$ cat config.mk
export PLATFORM = ihp-sg13g2
export DESIGN_NAME = arcade_input_cond
export DESIGN_NICKNAME = d
export VERILOG_FILES = /design/src/rtl/arcade_input_cond.sv
export SDC_FILE = /design/constraint.sdc
export NUM_CORES = 1
export LEC_CHECK = 0
export ABC_AREA = 1
export BUFFER_PORTS_ARGS = -buffer_cell sg13g2_buf_4
export CAP_MARGIN = 20
export CORE_MARGIN = 20
export CORE_UTILIZATION = 35
export CTS_BUF_LIST = sg13g2_buf_8
export CTS_CLUSTER_SIZE = 5
export DETAILED_ROUTE_END_ITERATION = 12
export PLACE_DENSITY = 0.57
export SETUP_SLACK_MARGIN = 0.5
export SYNTH_ARGS = -nofsm -noshare
export SYNTH_HDL_FRONTEND = slang
export SYNTH_SLANG_ARGS = --single-unit
$ cat constraint.sdc
create_clock -name clk_sys -period 1.4 [get_ports clk_sys]
set_clock_uncertainty 0.1 [all_clocks]
set_input_delay 0.07 -clock clk_sys [delete_from_list [all_inputs] [get_ports clk_sys]]
set_output_delay 0.07 -clock clk_sys [all_outputs]
set_load 0.03 [all_outputs]
$ cat src/rtl/arcade_input_cond.sv
// -----------------------------------------------------------------------------
// arcade_input_cond
// Conditions raw MiSTer joystick bits before they reach the game core.
//   - 1 ms prescaler producing tick_1ms
//   - 2-flop synchroniser + tick-based debounce on 10 raw bits
//   - pause button toggles a pause_request level on each debounced press
//   - each coin slot queues debounced presses (up to COIN_QMAX) and replays
//     them as COIN_PULSE_MS high pulses separated by COIN_GAP_MS low gaps
// Ports (all in clk_sys domain, all outputs registered):
//   clk_sys, reset (sync, active-high)
//   joy_dir_in[3:0] {up,down,left,right}, fire_in, start_in[1:0], coin_in[1:0],
//   pause_btn_in                                   -> raw active-high inputs
//   joy_dir[3:0], fire, start[1:0]                 -> debounced levels
//   coin[1:0]                                      -> shaped coin pulses
//   pause_request                                  -> toggled pause level
//   tick_1ms                                       -> 1-cycle strobe per tick
// -----------------------------------------------------------------------------
module arcade_input_cond #(
  parameter int unsigned TICK_DIV      = 18000,
  parameter int unsigned DEBOUNCE_MS   = 4,
  parameter int unsigned COIN_PULSE_MS = 100,
  parameter int unsigned COIN_GAP_MS   = 50,
  parameter int unsigned COIN_QMAX     = 3
) (
  input  logic       clk_sys,
  input  logic       reset,
  input  logic [3:0] joy_dir_in,
  input  logic       fire_in,
  input  logic [1:0] start_in,
  input  logic [1:0] coin_in,
  input  logic       pause_btn_in,
  output logic [3:0] joy_dir,
  output logic       fire,
  output logic [1:0] start,
  output logic [1:0] coin,
  output logic       pause_request,
  output logic       tick_1ms
);

  localparam int unsigned NB = 10;
  localparam int unsigned CW = (TICK_DIV > 2) ? $clog2(TICK_DIV) : 1;
  localparam logic [CW-1:0] DIV_LAST  = CW'(TICK_DIV - 1);
  localparam logic [3:0]    DB_LAST   = 4'(DEBOUNCE_MS - 1);
  localparam logic [7:0]    PULSE_LD  = 8'(COIN_PULSE_MS);
  localparam logic [7:0]    GAP_LD    = 8'(COIN_GAP_MS);
  localparam logic [1:0]    QMAX_V    = 2'(COIN_QMAX);

  typedef enum logic [1:0] {
    C_IDLE  = 2'd0,
    C_PULSE = 2'd1,
    C_GAP   = 2'd2
  } coin_state_e;

  // ---------------- prescaler ----------------
  logic [CW-1:0] div_q, div_d;
  logic          tick_q, tick_d;

  // Next prescaler count; the strobe is registered so it lands on the wrap.
  always_comb begin
    div_d  = div_q;
    tick_d = 1'b0;
    if (div_q == DIV_LAST) begin
      div_d  = '0;
      tick_d = 1'b1;
    end else begin
      div_d  = div_q + CW'(1);
      tick_d = 1'b0;
    end
  end

  // Prescaler state register.
  always_ff @(posedge clk_sys) begin
    if (reset) begin
      div_q  <= '0;
      tick_q <= 1'b0;
    end else begin
      div_q  <= div_d;
      tick_q <= tick_d;
    end
  end

  // ---------------- synchroniser + debounce ----------------
  // Bit map: [3:0] dir, [4] fire, [6:5] start, [8:7] coin, [9] pause.
  logic [NB-1:0]      raw_s;
  logic [NB-1:0]      sync1_q, sync2_q;
  logic [NB-1:0]      stable_q, stable_d;
  logic [NB-1:0][3:0] dbc_q, dbc_d;

  assign raw_s = {pause_btn_in, coin_in, start_in, fire_in, joy_dir_in};

  // Per-bit debounce: count ticks of disagreement, flip after DEBOUNCE_MS.
  always_comb begin
    stable_d = stable_q;
    dbc_d    = dbc_q;
    for (int b = 0; b < int'(NB); b++) begin
      if (sync2_q[b] == stable_q[b]) begin
        dbc_d[b] = 4'd0;
      end else if (tick_q) begin
        if (dbc_q[b] == DB_LAST) begin
          stable_d[b] = ~stable_q[b];
          dbc_d[b]    = 4'd0;
        end else begin
          dbc_d[b] = dbc_q[b] + 4'd1;
        end
      end else begin
        dbc_d[b] = dbc_q[b];
      end
    end
  end

  // Synchroniser and debounce state registers.
  always_ff @(posedge clk_sys) begin
    if (reset) begin
      sync1_q  <= '0;
      sync2_q  <= '0;
      stable_q <= '0;
      dbc_q    <= '0;
    end else begin
      sync1_q  <= raw_s;
      sync2_q  <= sync1_q;
      stable_q <= stable_d;
      dbc_q    <= dbc_d;
    end
  end

  // ---------------- level outputs, edge detect, pause ----------------
  logic [6:0] ctl_q;
  logic [2:0] prev_q;   // previous debounced {pause, coin2, coin1}
  logic [2:0] rise_s;
  logic       pause_q;

  assign rise_s = stable_q[9:7] & ~prev_q;

  // Registered control levels, edge history and pause toggle.
  always_ff @(posedge clk_sys) begin
    if (reset) begin
      ctl_q   <= '0;
      prev_q  <= '0;
      pause_q <= 1'b0;
    end else begin
      ctl_q   <= stable_q[6:0];
      prev_q  <= stable_q[9:7];
      pause_q <= pause_q ^ rise_s[2];
    end
  end

  // ---------------- coin shaping, one instance per slot ----------------
  for (genvar s = 0; s < 2; s++) begin : g_coin
    coin_state_e st_q, st_d;
    logic [7:0]  tmr_q, tmr_d;
    logic [1:0]  cq_q, cq_d;
    logic        coin_q, coin_d;
    logic        deq_s;
    logic [1:0]  after_deq_s;

    // Coin FSM next state; the queue frees a slot before accepting an edge.
    always_comb begin
      st_d   = st_q;
      tmr_d  = tmr_q;
      coin_d = coin_q;
      deq_s  = 1'b0;
      case (st_q)
        C_IDLE: begin
          if (cq_q != 2'd0) begin
            deq_s  = 1'b1;
            st_d   = C_PULSE;
            tmr_d  = PULSE_LD;
            coin_d = 1'b1;
          end else begin
            deq_s  = 1'b0;
          end
        end
        C_PULSE: begin
          if (tick_q) begin
            if (tmr_q == 8'd1) begin
              coin_d = 1'b0;
              tmr_d  = GAP_LD;
              st_d   = C_GAP;
            end else begin
              tmr_d = tmr_q - 8'd1;
            end
          end else begin
            tmr_d = tmr_q;
          end
        end
        C_GAP: begin
          if (tick_q) begin
            if (tmr_q == 8'd1) begin
              tmr_d = 8'd0;
              st_d  = C_IDLE;
            end else begin
              tmr_d = tmr_q - 8'd1;
            end
          end else begin
            tmr_d = tmr_q;
          end
        end
        default: begin
          st_d   = C_IDLE;
          tmr_d  = 8'd0;
          coin_d = 1'b0;
        end
      endcase
      after_deq_s = cq_q - {1'b0, deq_s};
      if (rise_s[s] && (after_deq_s != QMAX_V)) begin
        cq_d = after_deq_s + 2'd1;
      end else begin
        cq_d = after_deq_s;
      end
    end

    // Coin FSM, timer, queue and output register.
    always_ff @(posedge clk_sys) begin
      if (reset) begin
        st_q   <= C_IDLE;
        tmr_q  <= 8'd0;
        cq_q   <= 2'd0;
        coin_q <= 1'b0;
      end else begin
        st_q   <= st_d;
        tmr_q  <= tmr_d;
        cq_q   <= cq_d;
        coin_q <= coin_d;
      end
    end

    assign coin[s] = coin_q;
  end

  assign joy_dir       = ctl_q[3:0];
  assign fire          = ctl_q[4];
  assign start         = ctl_q[6:5];
  assign pause_request = pause_q;
  assign tick_1ms      = tick_q;

endmodule
==> results.yml, run 1 <==
run_status:
  status: "complete, but fails checks"
  violations: "max-fanout violations"
timing:
  fin_tns_setup_ps: 0
  finalCriticalPeriod_ps: 1310
  setup_viol: 0
  rsz0062_at_grt: "true"
  drv_slew: 0
  drv_fanout: 1
  tightestPinTransition_ps: 361
  min_period_over_period_pct: 93.5
  relSlewSlack_pct: 85.6
  final_hold_viol_count: 0
  fmax_mhz: 764
synthesis:
  post-synth-top-area-cell: "dfrbpq_1"
  yosysWarnings: 1
  synth_sequential_area_ratio_pct: 59.9
  synth_top_flop_cell: "dfrbpq_1"
  synth_cell_types: 29
  syn_area_mm2: 0.0101
  synthCells: 623
  synth_common_cells: "123 x dfrbpq_1, 90 x inv_1, 87 x nor2_1, 72 x nor3_1, 62 x a21oi_1"
  synthDominantCellAreaShare_pct: 59.9
  syn_avg_cell_area_um2: 16.1
  ys_top_cells_by_area: "dfrbpq_1 60%, nor3_1 6.5%, nor2_1 6.3%"
  synth_most_common_cell: "dfrbpq_1"
  ys_ff_latch: 123
floorplanning:
  dieArea_mm2: 0.0439
  ioPinCount: 23
  rows: 44
  initial_core_util_pct: 35.8
  core_mm2: 0.0281
  die_height_um: 210
  fp.dieW_um: 210
  nWellTaps: 0
layout:
  syn_to_final_growth_pct: 49.8
  ff_latch_area_mm2: 0.00605
  drive_gt1_share_pct: 34.4
  nFillCells: 1534
  insertedDiodeCount: 0
  multi_input_area_mm2: 0.00419
  finalNetCount: 982
  fin_area_mm2: 0.0151
clock_tree:
  insertion_delay_ps: 300
  cts.path.max_buffers: 3
  cts_buffers: 49
  clock_sinks: 123
  cts_htree_levels: 5
  clockRootBuffer: "buf_8"
  clk_pin_slew_worst_paths_ps: 20
  cts_tree: "built"
routing:
  ant_nets: 0
  dr_total_vias: 4904
  viasPerCell: 5.02
  firstDrtPassIters: 4
  wire_per_inst_um: 18.7
  routed_wl_mm: 18.3
  first_iter_violations: 213
  drc: 0
pwr:
  ir_worst_vdd_mv: 11.9
  p_leak_nw: 921
  powerDensity_mw_per_mm2: 677
global_route:
  use_metal4_pct: 0.0904
  gr-usage-metal3_pct: 7.62
  grt_pass1_vias: 4808
  globalRouteOverflowTotal: 0
  gr-max-usage-layer: "Metal2"
  grt_max_degree: 17
  grt_pass1_wl_mm: 28.1
  antenna_found_initial: 0
  grtUsagemetal2_pct: 14.5
  grt.total_usage_pct: 5.34
setup_path:
  rr_worst_depth: 12
  startpoint_type: "flip-flop"
  critPathMaxFanout: 3
  required_ps: 1480
  critPathKind: "flip-flop to flip-flop"
  worstSetupEndpointType: "flip-flop"
  cp.arrival_ps: 1390
placement:
  placed_area_mm2: 0.0116
  portBuffers: 22
  place.gp.congestion: 0.497
  dp_hpwl_mm: 10.8
flow_run:
  drv_cap: 0
worst_hold_path:
  hold_class: "input pin to flip-flop"
  worstHoldPathCells: 4
==> state kept, by name (all words and copies together) (netlist names) <==
register,count
g_coin.cq_q,4
sync1_q,10
g_coin.st_q,4
g_coin.tmr_q,16
tick_1ms,1
stable_q,10
ctl_q,7
div_q,15
sync2_q,10
g_coin.coin_q,2
pause_request,1
dbc_q,40
prev_q,3
==> cells by family (layout without fill, tap and decap cells) <==
logic type	after synthesis	count (layout)	share of synthesized area [%]
DFF	123	123	59.9
other	1	123	0.0722
buffers and inverters	105	336	5.97
and+or+nand+nor	286	286	24.0
AOI/OAI and AO/OA	104	104	9.52
xor gates and xnor gates	4	4	0.577
==> layer usage <==
| layer | part of all wire, % | wire length, um |
|---|---|---|
| Metal5 | 0 | 0 |
| Metal4 | 3.1 | 573 |
| Metal3 | 37 | 6760 |
| Metal2 | 60 | 11000 |
==> critical path: stages, from the launching register on <==
cell	delay, ps
dfrbpq_2	180
nand2_2	60
nor3_2	90
nand3_1	130
nor3_2	120
buf_1	90
buf_2	80
nand2_2	60
inv_4	40
nand2_2	60
inv_2	40
nand2b_1	60
a21oi_1	70
==> path summary, 6_finish.rpt <==
path / start / end / slack, ps
worst max-delay path: div_q[1]$_SDFF_PP0_ / div_q[10]$_SDFF_PP0_ / 90
worst min-delay path: reset / stable_q[8]$_SDFFE_PP0P_ / 20
worst max register to register: div_q[1]$_SDFF_PP0_ / div_q[10]$_SDFF_PP0_ / 90
worst min register to register: sync1_q[5]$_SDFF_PP0_ / sync2_q[5]$_SDFF_PP0_ / 150
==> what timing repair did <==
item                                   4_1_cts  5_1_grt
endpoints found under the hold margin       23        1
setup endpoints to repair                   75       89
pin swaps                                   50       68
resized for setup                           86      109
setup buffers                               85       43
hold buffers                                14        2
==> through the flow <==
step | total power, mW | util [%] | hold slack (ps) | setup WS, ps | std cells
floorplan | 5.85 | - | 60.1 | 101 | 745
global placement | 6.04 | 41.4 | 124 | 140 | 775
detailed placement | 6.05 | 41.4 | 125 | 102 | 775
CTS | 10.1 | 50.3 | 14.0 | 118 | 931
global route | 10.6 | 53.6 | 10.5 | 22.1 | 976
finish | 10.2 | 53.6 | 17.2 | 90.8 | 976
==> placed cells by master (no fill, tap or decap), drive strengths merged, types with 2 or more instances in the layout <==
cell type	n
a21oi	62
a22oi	3
and3	5
buf	221
dfrbpq	123
dlygate4sd2	2
dlygate4sd3	14
inv	99
nand2	56
nand2b	5
nand3	19
nor2	91
nor2b	28
nor3	75
nor4	3
o21ai	37
tiehi	123
xnor2	2
xor2	2
==> report_power, final <==
| part | total [mW] | internal, mW | switching (mW) |
|---|---|---|---|
| logic | 1.31 | 0.558 | 0.751 |
| registers | 5.12 | 5.02 | 0.103 |
| clock network | 3.77 | 2.57 | 1.20 |
==> layout make-up <==
class	instances	share of cell area, %
multi-input cells	394	27.8
clock inverters	8	0.289
flip-flops and latches	123	40.2
tie cells	123	5.92
inverters	91	3.98
repair buffers	188	14.2
clock buffers	49	7.67
(Power assumes the default switching activity.)
==> run 2: changes to the inputs <==
--- a/config.mk
+++ b/config.mk
@@ -13,7 +13,7 @@
 export CTS_BUF_LIST = sg13g2_buf_8
 export CTS_CLUSTER_SIZE = 5
 export DETAILED_ROUTE_END_ITERATION = 12
-export PLACE_DENSITY = 0.57
+export PLACE_DENSITY = 0.54
 export SETUP_SLACK_MARGIN = 0.5
 export SYNTH_ARGS = -nofsm -noshare
 export SYNTH_HDL_FRONTEND = slang
==> constraint.sdc (replaced) <==
create_clock -name clk_sys -period 1.3 [get_ports clk_sys]
set_clock_uncertainty 0.1 [all_clocks]
set_input_delay 0.065 -clock clk_sys [delete_from_list [all_inputs] [get_ports clk_sys]]
set_output_delay 0.065 -clock clk_sys [all_outputs]
set_load 0.03 [all_outputs]
==> results.yml, run 2 (same netlist as run 1, synthesis figures left out) <==
global_route:
  grt_pass1_vias: 4886
  grt.total_usage_pct: 5.40
  grt_pass1_wl_mm: 28.4
  globalRouteOverflowTotal: 0
  antenna_found_initial: 0
  grt_max_degree: 17
floorplanning:
  dieArea_mm2: 0.0439
  fp.dieW_um: 210
  rows: 44
  die_height_um: 210
  core_mm2: 0.0281
  nWellTaps: 0
  ioPinCount: 23
  initial_core_util_pct: 35.8
pwr:
  p_leak_nw: 902
  p_clk_share_pct: 36.9
  switching_share_pct: 20.5
  pwr-share-comb_pct: 13.2
  internal_power_mw: 8.79
  finalPower_mw: 11.1
  powerDensity_mw_per_mm2: 712
  switchingPower_mw: 2.26
  ir_worst_vdd_mv: 8.72
  p_seq_share_pct: 49.9
timing:
  setup_viol: 0
  drv_slew: 0
  finalCriticalPeriod_ps: 1270
  drv_fanout: 1
  whs_ps: 12.6
  relSlewSlack_pct: 86.4
  final_hold_viol_count: 0
  tightestPinTransition_ps: 341
  fin_tns_setup_ps: 0
  fmax_mhz: 787
  min_period_over_period_pct: 97.7
  rsz0062_at_grt: "true"
layout:
  drive_gt1_share_pct: 38.8
  insertedDiodeCount: 0
  reg_top3: "dbc_q x40, g_coin.tmr_q x16, div_q x15"
  syn_to_final_growth_pct: 54.4
  largest_register_ffs: 40
  ff_latch_area_mm2: 0.00606
  top_register: "dbc_q"
  fin_area_mm2: 0.0155
  nFillCells: 1532
  final_util_pct: 55.3
  finalNetCount: 981
  final_cell_mix: "123 x tiehi, 102 x dfrbpq_1, 87 x buf_8"
  final_common_cell: "tiehi"
  multi_input_area_mm2: 0.00431
placement:
  portBuffers: 22
  dp_hpwl_mm: 11.1
  place.gp.congestion: 0.497
  placed_area_mm2: 0.0117
worst_hold_path:
  hold_class: "input pin to flip-flop"
clock_tree:
  cts_buffers: 49
  cts_htree_levels: 5
  clk_pin_slew_worst_paths_ps: 20
  insertion_delay_ps: 310
  cts.path.max_buffers: 3
  clockRootBuffer: "buf_8"
  clock_sinks: 123
  cts_tree: "built"
routing:
  dr_total_vias: 4848
  first_iter_violations: 212
  wire_per_inst_um: 18.7
  ant_nets: 0
  drc: 0
  firstDrtPassIters: 4
  routed_wl_mm: 18.2
  viasPerCell: 4.98
setup_path:
  required_ps: 1390
  worstSetupEndpointType: "flip-flop"
  critPathMaxFanout: 4
  critPathKind: "flip-flop to flip-flop"
  cp.arrival_ps: 1360
  startpoint_type: "flip-flop"
run_status:
  status: "complete, but fails checks"
  violations: "max-fanout violations"
flow_run:
  drv_cap: 0
run 2: changes by cell type in the layout (fill, tap and decap cells not counted), sizes merged:
cell | previous run | this run
buf | 221 | 224
dlygate4sd2 | 2 | 0
dlygate4sd3 | 14 | 12
inv | 99 | 98
run 2: cell type report:
type	count	share of cell area [%]
Tie cell	123	5.75
Inverter	91	3.90
Sequential cell	123	39.0
Timing Repair Buffer	187	15.9
Clock inverter	7	0.245
Clock buffer	49	7.44
Multi-Input combinational cell	394	27.7
run 2: worst paths after layout:
kind	start	end	slack, ps	depth (start not counted)
worst max-delay path	div_q[1]$_SDFF_PP0_	div_q[14]$_SDFF_PP0_	30	9
worst min register to register	sync1_q[0]$_SDFF_PP0_	sync2_q[0]$_SDFF_PP0_	150	1
worst max register to register	div_q[1]$_SDFF_PP0_	div_q[14]$_SDFF_PP0_	30	9
worst min-delay path	reset	dbc_q[36]$_SDFFE_PP0P_	10	4
run 2: through the flow:
stage | setup WS, ps | instances
2_1_floorplan | 1.25 | 745
3_5_place_dp | 7.20 | 782
5_1_grt | -81.7 | 974
4_1_cts | 28.1 | 937
6_report | 29.3 | 974
3_3_place_gp | 49.2 | 782
run 2: worst max-delay path, cell delays in order, from the launching register on:
cell,delay (ps)
dfrbpq_1,190
nand2_2,70
nor3_2,90
nand3_1,120
nor3_2,100
nand3_1,120
nor3_2,160
nand2_2,90
nand2_2,30
nor2b_2,90
run 2: metal layers:
metal | global-route usage (%) | share of wire [%] | up-vias | routed length (um)
Metal2 | 14.0 | 59 | 2077 | 10800
Metal1 | - | - | 2715 | -
Metal4 | 0.0100 | 1.2 | 0 | 222
Metal5 | 0 | 0 | - | 0
Metal3 | 8.28 | 40 | 56 | 7220
run 2: power by group through the flow:
stage	logic (mW)	registers, mW	clock network [mW]
2_1_floorplan	0.802	5.50	0
3_3_place_gp	1.01	5.53	0
4_1_cts	1.26	5.50	4.13
3_5_place_dp	1.02	5.53	0
5_1_grt	1.62	5.53	4.34
6_report	1.46	5.51	4.08
run 2: repair_timing:
| action | 4_1_cts | 5_1_grt |
|---|---|---|
| setup buffers | 87 | 37 |
| pin swaps | 60 | 65 |
| resized for setup | 115 | 128 |
| endpoints found under the hold margin | 14 | 0 |
| gates cloned | 0 | 0 |
| endpoints found under the setup margin | 89 | 101 |
| hold buffers | 12 | 0 |
==> run 3: changes to the inputs <==
--- a/config.mk
+++ b/config.mk
@@ -6,13 +6,15 @@
 export NUM_CORES = 1
 export LEC_CHECK = 0
 export ABC_AREA = 1
-export BUFFER_PORTS_ARGS = -buffer_cell sg13g2_buf_4
+export BUFFER_PORTS_ARGS = -buffer_cell sg13g2_buf_2
 export CAP_MARGIN = 20
 export CORE_MARGIN = 20
 export CORE_UTILIZATION = 35
 export CTS_BUF_LIST = sg13g2_buf_8
 export CTS_CLUSTER_SIZE = 5
 export DETAILED_ROUTE_END_ITERATION = 12
+export GPL_ROUTABILITY_DRIVEN = 0
+export HOLD_SLACK_MARGIN = 0.05
 export PLACE_DENSITY = 0.54
 export SETUP_SLACK_MARGIN = 0.5
 export SYNTH_ARGS = -nofsm -noshare
==> results.yml, run 3 (same netlist as run 1, synthesis figures left out) <==
layout:
  reg_top3: "dbc_q x40, g_coin.tmr_q x16, div_q x15"
  final_common_cell: "tiehi"
  top_register: "dbc_q"
  stdcell_count: 973
  finalNetCount: 980
  final_util_pct: 55.0
  drive_gt1_share_pct: 38.4
  final_cell_mix: "123 x tiehi, 104 x dfrbpq_1, 85 x buf_8"
  insertedDiodeCount: 0
  largest_register_ffs: 40
  syn_to_final_growth_pct: 53.6
  fin_area_mm2: 0.0154
clock_tree:
  cts_buffers: 49
  clockRootBuffer: "buf_8"
  clk_pin_slew_worst_paths_ps: 20
  cts_tree: "built"
  cts_htree_levels: 5
  cts.path.max_buffers: 3
  clock_sinks: 123
  insertion_delay_ps: 300
global_route:
  gr-max-usage-layer: "Metal2"
  use_metal4_pct: 0
  grt_pass1_vias: 4851
  antenna_found_initial: 0
  grt.total_usage_pct: 5.42
  gr-usage-metal3_pct: 8.34
  grtUsagemetal2_pct: 14.0
  globalRouteOverflowTotal: 0
  grt_pass1_wl_mm: 28.4
  grt_max_degree: 17
pwr:
  p_clk_share_pct: 36.6
  p_leak_nw: 906
  internal_power_mw: 8.78
  switchingPower_mw: 2.25
  switching_share_pct: 20.4
  ir_worst_vdd_mv: 5.63
  p_seq_share_pct: 50.1
  powerDensity_mw_per_mm2: 714
  pwr-share-comb_pct: 13.2
setup_path:
  r2r_start: "div_q[1]$_SDFF_PP0_"
  critPathMaxFanout: 4
  cp.arrival_ps: 1360
  critPathLaunch: "div_q[1]$_SDFF_PP0_"
  critPathKind: "flip-flop to flip-flop"
  startpoint_type: "flip-flop"
  rr_worst_depth: 9
  required_ps: 1380
  reg2reg_to: "div_q[14]$_SDFF_PP0_"
  endpoint: "div_q[14]$_SDFF_PP0_"
  worstSetupEndpointType: "flip-flop"
  ff2ff_setup_slack_ps: 10
routing:
  first_iter_violations: 201
  ant_nets: 0
  firstDrtPassIters: 4
  drc: 0
  dr_total_vias: 4861
  wire_per_inst_um: 18.7
  viasPerCell: 5.00
  routed_wl_mm: 18.2
timing:
  whs_ps: 62.3
  drv_slew: 0
  relSlewSlack_pct: 86.7
  fmax_mhz: 776
  drv_fanout: 1
  final_hold_viol_count: 0
  finalCriticalPeriod_ps: 1290
  min_period_over_period_pct: 99.1
  fin_tns_setup_ps: 0
  setup_viol: 0
  tightestPinTransition_ps: 333
  rsz0062_at_grt: "true"
flow_run:
  drv_cap: 0
run_status:
  violations: "max-fanout violations"
  status: "complete, but fails checks"
placement:
  portBuffers: 22
  placed_cells: 781
  dp_hpwl_mm: 11.1
  placed_area_mm2: 0.0116
worst_hold_path:
  hold_class: "input pin to flip-flop"
  hold_start: "reset"
floorplanning:
  ioPinCount: 23
  dieArea_mm2: 0.0439
  nWellTaps: 0
  initial_core_util_pct: 35.8
  rows: 44
  fp.dieW_um: 210
  core_mm2: 0.0281
  die_height_um: 210
==> run 3: power by group through the flow <==
stage	clock [mW]	combinational, mW	sequential, mW
6_report	4.04	1.46	5.53
5_1_grt	4.33	1.59	5.54
4_1_cts	4.11	1.33	5.51
3_5_place_dp	0	0.998	5.53
3_3_place_gp	0	0.983	5.53
2_1_floorplan	0	0.802	5.50
==> run 3: final cells by class <==
class	instances	area [um^2]
Multi-Input combinational cell	394	4320
Clock buffer	49	1160
Sequential cell	123	6060
Inverter	91	610
Clock inverter	7	38.1
Tie cell	123	893
Fill cell	1524	12700
Timing Repair Buffer	186	2380
==> run 3: per-stage QoR <==
stage          setup WS (ps)  power (mW)
2_1_floorplan           1.25        6.31
6_report                11.7        11.0
4_1_cts                 28.0        11.0
5_1_grt                -68.0        11.5
3_3_place_gp            55.0        6.51
3_5_place_dp            24.9        6.53
==> run 3: worst max-delay path, cell delays in order, from the launching register on <==
cell and delay (ps):
dfrbpq_1 180, nand2_2 60, nor3_2 80, nand3_1 130, nor3_2 100, nand3_1 130
nor3_2 170, nand2_2 90, nand2_2 40, nor2b_2 90
==> run 3: timing repair <==
| action | in CTS | in global routing |
|---|---|---|
| hold endpoints to repair | 16 | 0 |
| setup buffers | 81 | 39 |
| gates resized for setup | 136 | 110 |
| pin swaps | 66 | 71 |
| gates cloned | 0 | 0 |
| hold buffers | 16 | 0 |
| setup endpoints to repair | 91 | 117 |
==> run 3: layer usage <==
layer | wire length [um] | vias up | share of wire, %
Metal3 | 7160 | 59 | 39
Metal4 | 306 | 2 | 1.7
Metal5 | 6 | - | 0.033
Metal2 | 10700 | 2087 | 59
Metal1 | - | 2713 | -
==> run 3: how the worst min path moves through the flow <==
stage	to	slack, ps	cells after the start
6_report	sync2_q[6]$_SDFF_PP0_	60	3
5_1_grt	sync2_q[6]$_SDFF_PP0_	70	3
4_1_cts	g_coin[0].tmr_q[2]$_SDFFE_PP0P_	130	5
3_5_place_dp	sync1_q[3]$_SDFF_PP0_	120	2
3_3_place_gp	sync1_q[7]$_SDFF_PP0_	120	2
2_1_floorplan	sync1_q[0]$_SDFF_PP0_	60	1
